--- src/rtl/pl_pkg.sv ---
// Shared pipeline-stage types: stage state encoding, RV32I NOP word, F|D payload layout.
package pl_pkg;

   typedef enum logic [1:0] {
      ST_EMPTY = 2'd0,
      ST_FULL  = 2'd1,
      ST_SKID  = 2'd2
   } pl_state_t;

   // addi x0, x0, 0 -- bubble value for instruction-carrying stages
   localparam logic [31:0] RV_NOP = 32'h0000_0013;

   typedef struct packed {
      logic [31:0] instr;
      logic [31:0] pc;
      logic [31:0] pc_plus4;
   } fd_hdr_t;

   localparam int FD_W = $bits(fd_hdr_t);

   function automatic fd_hdr_t fd_nop();
      fd_hdr_t h;
      h.instr    = RV_NOP;
      h.pc       = '0;
      h.pc_plus4 = '0;
      return h;
   endfunction

endpackage

--- src/rtl/pl_sat_cnt.sv ---
// Saturating up-counter: counts cycles with inc high, sticks at all-ones.
// Latency: count reflects inc one cycle later.
// Backpressure: none; rst is the only way to clear it.
module pl_sat_cnt
   import pl_pkg::*;
#(
   parameter int CNT_W = 16
) (
   input  logic             clk,
   input  logic             rst,
   input  logic             inc,
   output logic [CNT_W-1:0] count
);

   localparam logic [CNT_W-1:0] CNT_MAX = '1;
   localparam logic [CNT_W-1:0] CNT_ONE = {{(CNT_W-1){1'b0}}, 1'b1};

   always_ff @(posedge clk) begin
      if (rst) begin
         count <= '0;
      end else if (inc && (count != CNT_MAX)) begin
         count <= count + CNT_ONE;
      end
   end

endmodule

--- src/rtl/pl_stage_skid.sv ---
// Generic pipeline stage register with valid/ready on both sides, flush-to-NOP, stall counter.
// Latency: 1 cycle from upstream transfer to m_valid when empty or draining the same cycle.
// Backpressure: SKID_EN=1 absorbs one extra beat so s_ready is registered; SKID_EN=0 has s_ready = !m_valid | m_ready.
module pl_stage_skid
   import pl_pkg::*;
#(
   parameter int               WIDTH    = 96,
   parameter logic [WIDTH-1:0] NOP_DATA = {WIDTH{1'b0}},
   parameter bit               SKID_EN  = 1'b1,
   parameter int               CNT_W    = 16
) (
   input  logic             clk,
   input  logic             rst,
   input  logic             flush,
   input  logic             s_valid,
   output logic             s_ready,
   input  logic [WIDTH-1:0] s_data,
   output logic             m_valid,
   input  logic             m_ready,
   output logic [WIDTH-1:0] m_data,
   output logic [CNT_W-1:0] stall_cnt
);

   logic s_xfer_vld;
   logic m_xfer_vld;
   logic stall_vld;

   assign s_xfer_vld = s_valid & s_ready;
   assign m_xfer_vld = m_valid & m_ready;
   assign stall_vld  = m_valid & ~m_ready;

   generate
      if (SKID_EN) begin : g_skid
         pl_state_t        st;
         logic             out_vld;
         logic             in_rdy;
         logic [WIDTH-1:0] out_dat;
         logic [WIDTH-1:0] skid_dat;

         // flush clears contents exactly like rst; only the stall counter differs
         always_ff @(posedge clk) begin
            if (rst || flush) begin
               st       <= ST_EMPTY;
               out_vld  <= 1'b0;
               in_rdy   <= 1'b1;
               out_dat  <= NOP_DATA;
               skid_dat <= NOP_DATA;
            end else begin
               case (st)
                  ST_EMPTY: begin
                     if (s_valid) begin
                        st      <= ST_FULL;
                        out_vld <= 1'b1;
                        out_dat <= s_data;
                     end
                  end
                  ST_FULL: begin
                     if (s_xfer_vld && m_xfer_vld) begin
                        out_dat <= s_data;
                     end else if (s_xfer_vld) begin
                        st       <= ST_SKID;
                        skid_dat <= s_data;
                        in_rdy   <= 1'b0;
                     end else if (m_xfer_vld) begin
                        st      <= ST_EMPTY;
                        out_vld <= 1'b0;
                        out_dat <= NOP_DATA;
                     end
                  end
                  ST_SKID: begin
                     if (m_xfer_vld) begin
                        st       <= ST_FULL;
                        out_dat  <= skid_dat;
                        skid_dat <= NOP_DATA;
                        in_rdy   <= 1'b1;
                     end
                  end
                  default: begin
                     st       <= ST_EMPTY;
                     out_vld  <= 1'b0;
                     in_rdy   <= 1'b1;
                     out_dat  <= NOP_DATA;
                     skid_dat <= NOP_DATA;
                  end
               endcase
            end
         end

         assign s_ready = in_rdy;
         assign m_valid = out_vld;
         assign m_data  = out_dat;
      end else begin : g_pass
         logic             out_vld;
         logic [WIDTH-1:0] out_dat;

         always_ff @(posedge clk) begin
            if (rst || flush) begin
               out_vld <= 1'b0;
               out_dat <= NOP_DATA;
            end else if (s_xfer_vld) begin
               out_vld <= 1'b1;
               out_dat <= s_data;
            end else if (m_xfer_vld) begin
               out_vld <= 1'b0;
               out_dat <= NOP_DATA;
            end
         end

         assign s_ready = ~out_vld | m_ready;
         assign m_valid = out_vld;
         assign m_data  = out_dat;
      end
   endgenerate

   pl_sat_cnt #(
      .CNT_W (CNT_W)
   ) u_stall_cnt (
      .clk   (clk),
      .rst   (rst),
      .inc   (stall_vld),
      .count (stall_cnt)
   );

endmodule

--- config.mk ---
export PLATFORM = asap7
export DESIGN_NAME = pl_stage_skid
export DESIGN_NICKNAME = d
export VERILOG_FILES = /design/src/rtl/pl_pkg.sv /design/src/rtl/pl_sat_cnt.sv /design/src/rtl/pl_stage_skid.sv
export SDC_FILE = /design/constraint.sdc
export NUM_CORES = 1
export LEC_CHECK = 0
export BUFFER_PORTS_ARGS = -buffer_cell BUFx3_ASAP7_75t_R
export CORE_ASPECT_RATIO = 1.4
export CORE_MARGIN = 1
export CORE_UTILIZATION = 57
export CORNER = BC
export DETAILED_ROUTE_END_ITERATION = 7
export GPL_ROUTABILITY_DRIVEN = 0
export PLACE_DENSITY = 0.79
export SETUP_SLACK_MARGIN = 40.0
export SLEW_MARGIN = 25
export SYNTH_ARGS = -nofsm -noshare
export SYNTH_HDL_FRONTEND = slang
export SYNTH_SLANG_ARGS = --single-unit
export TNS_END_PERCENT = 30
--- constraint.sdc ---
# times in ps, capacitances in fF
create_clock -name clk -period 230 [get_ports clk]
set_clock_uncertainty 15 [all_clocks]
set_input_delay 23 -clock clk [delete_from_list [all_inputs] [get_ports clk]]
set_output_delay 23 -clock clk [all_outputs]
set_load 1 [all_outputs]
==> flow_summary_export.csv <==
group,metric,value,unit
clock_network,cts_tree,"built",
global_routing,grt_usage,0.1301,
critical_path,setup.worst_path.start_class,"flip-flop",
status,status,"finished with violations",
die,rows,70,
hold_path,holdCritPathClass,"in2reg",
yosys,synth_area,148.4,um^2
global_routing,grt_pass1_vias,12409,
timing,min_period_over_period,1.190,
global_routing,grt_overflow,0,
timing,hold_viol_final,0,
drt,highest_layer,"M7",
final_layout,fin_nets,1795,
placement,hpwl,2000,um
timing,setup-tns-final,-1673,ps
final_layout,final_common_cell,"BUFx2",
drt,antenna_left,0,
drt,drtPass1Iterations,6,
status,violations,"setup timing",
drt,wire_per_inst,2.094,um
drt,routed_via_density,7.258,
placement,dpl-instance-area,165.9,um^2
yosys,synthFlopType,"DFFHQNx1",
timing,holdWs,3.211,ps
placement,dp.cells,1474,
critical_path,rr_worst_depth,4,
critical_path,critPathMaxStageDelay,53,ps
hold_path,whs_path_depth,6,
critical_path,worstSetupPathDepth,4,
clock_network,clockRootBuffer,"BUFx4",
critical_path,worstPathRequired,278,ps
flow_run,maxCapViolCount,0,
final_layout,antenna_cells,0,
drt,routed_wl,3872,um
yosys,synth_cell_types,29,
timing,worst_slew_pin_slew,299.1,ps
timing,grt_setup_unrepaired,"yes",
placement,port_buffers,214,
clock_network,cts_buffers,24,
drt,wl_m3,1994,um
critical_path,crit_arrival,322,ps
die,core,257.2,um^2
clock_network,cts_buffer_depth,3,
final_layout,area_growth,35.65,%
critical_path,end_kind,"flip-flop",
clock_network,clk_pin_slew_worst_paths,13,ps
yosys,netlist_instances,1212,
die,ios,215,
clock_network,clock_sinks,212,
global_routing,grt_max_degree,123,
yosys,async_flop_share,0,
timing,fmax,3654,MHz
critical_path,crit_slowest_cell,"DFFHQNx3",
drt,drc,0,
final_layout,fillers,1130,
timing,finalMaxSlewViolations,0,
critical_path,criticalPathCategory,"reg2reg",
critical_path,crit_buf_inv,1,
die,dieArea,329.9,um^2
die,die_w,15.64,um
die,start_util,0.5771,
drt,drt_iter0_drc,478,
final_layout,fin_area,201.3,um^2
critical_path,path_delay_family,"simple AND/OR/NAND/NOR gates",
timing,max_slew_margin,0.06520,
clock_network,clk_latency,74,ps
power_and_ir_drop,cellLeakagePower,137.4,nW
yosys,yosysWarnings,1,
yosys,syn_area_per_cell,0.1225,um^2
yosys,syn_nets,1313,
drt,vias,13420,
timing,worst_slack,-43.67,ps
power_and_ir_drop,p_per_area,16330,nW/um^2
power_and_ir_drop,vdd_ir_drop_max,4806,uV
yosys,seq_area_frac_synth,0.4165,
drt,wl_m4,436,um
timing,setup_viol,60,
final_layout,final_cell_mix,"312 x BUFx2, 228 x BUFx3, 211 x INVx1, 210 x DFFHQNx1, 103 x AO21x1",
power_and_ir_drop,power.total,3.287,mW
final_layout,stdcell_count,1849,
global_routing,grt_pass1_wl,5833,um
timing,min_period,273.7,ps
drt,routedLengthm2,1260,um
critical_path,cp_cell_sequence,"BUFx10 -> AND4x1 -> AO21x1 -> AND2x2",
clock_network,htree_levels,1,
critical_path,critPathMaxFanout,122,
final_layout,drive_gt1_frac,0.5020,
final_layout,regArea,61.86,um^2
yosys,synth-seq-cells,212,
die,fp.dieH,21.09,um
final_layout,multiInputGateArea,68.96,um^2
## metrics by stage
| step | worst slack (ps) | util |
|---|---|---|
| after floorplan | 27.94 | - |
| after global placement | 15.97 | 0.6451 |
| after detailed placement | 16.50 | 0.6451 |
| after CTS | 30.36 | 0.7634 |
| after global routing | -12.97 | 0.7828 |
| final | -43.67 | 0.7828 |
## Yosys cell counts, types with 4 or more instances
cell | number | area share
DFFHQNx1 | 212 | 0.42
OR4x1 | 6 | 0.0041
OR2x2 | 8 | 0.0047
OAI21x1 | 5 | 0.0039
OR3x1 | 6 | 0.0035
OA211x2 | 99 | 0.078
XNOR2x2 | 4 | 0.0043
INVx1 | 212 | 0.062
OA21x2 | 4 | 0.0028
AND2x4 | 27 | 0.027
AND4x1 | 98 | 0.067
NOR2x1 | 6 | 0.0035
BUFx3 | 15 | 0.0088
AO21x1 | 104 | 0.061
AND2x2 | 76 | 0.045
AO32x1 | 97 | 0.076
NAND2x1 | 105 | 0.062
BUFx2 | 101 | 0.050
AND3x1 | 13 | 0.0077
## registers in the layout, summed over array words and instances, names as in the netlist
register,flops
u_stall_cnt.count,16
s_ready,1
m_data,96
g_skid.skid_dat,96
g_skid.st,2
m_valid,1
## routing by layer
metal	vias up	global-route usage
M3	1118	0.2820
M6	2	0.0001925
M4	192	0.02542
M2	6988	0.2805
M1	5118	-
M5	2	0.04075
M7	-	0.0008418
## final timing paths
check / start / end / slack (ps)
setup / recovery: g_skid.st[1] / g_skid.skid_dat[29] / -44
hold / removal: flush / s_ready / 3
setup reg to reg: g_skid.st[1] / g_skid.skid_dat[29] / -44
hold reg to reg: u_stall_cnt.count[15] / u_stall_cnt.count[15] / 24
## timing repair
item	in CTS	in global routing
setup endpoints to repair	200	209
resized for setup	22	54
hold buffers	302	0
setup buffers	5	8
hold endpoints to repair	212	0
gates cloned	5	14
pin swaps	1	10
## tightest hold or removal path, stage by stage
cell and delay, ps:
BUFx2 11, BUFx3 13, BUFx2 13, OR2x2 15, BUFx2 12, AO221x1 15
## logic make-up after synthesis
| logic type | Yosys count | synth area share |
|---|---|---|
| xor gates and xnor gates | 5 | 0.005403 |
| DFF | 212 | 0.4165 |
| AOI/OAI and AO/OA | 313 | 0.2259 |
| and+or+nand+nor | 348 | 0.2273 |
| buffers and inverters | 334 | 0.1249 |
## where the power goes
part,internal (mW),leakage (nW),switching (mW)
combinational,0.386,97.6,0.289
sequential,1.45,34.9,0.0334
clock,0.617,4.89,0.511
total,2.45,137,0.833
## cell type report
cell class              instances  share of cell area
well taps                     140             0.02028
multi-input cells             666              0.3425
flip-flops and latches        212              0.3073
repair buffers                575              0.2537
inverters                     215             0.04700
clock inverters                 1           0.0005793
clock buffers                  40             0.02868
(Power assumes the default switching activity.)
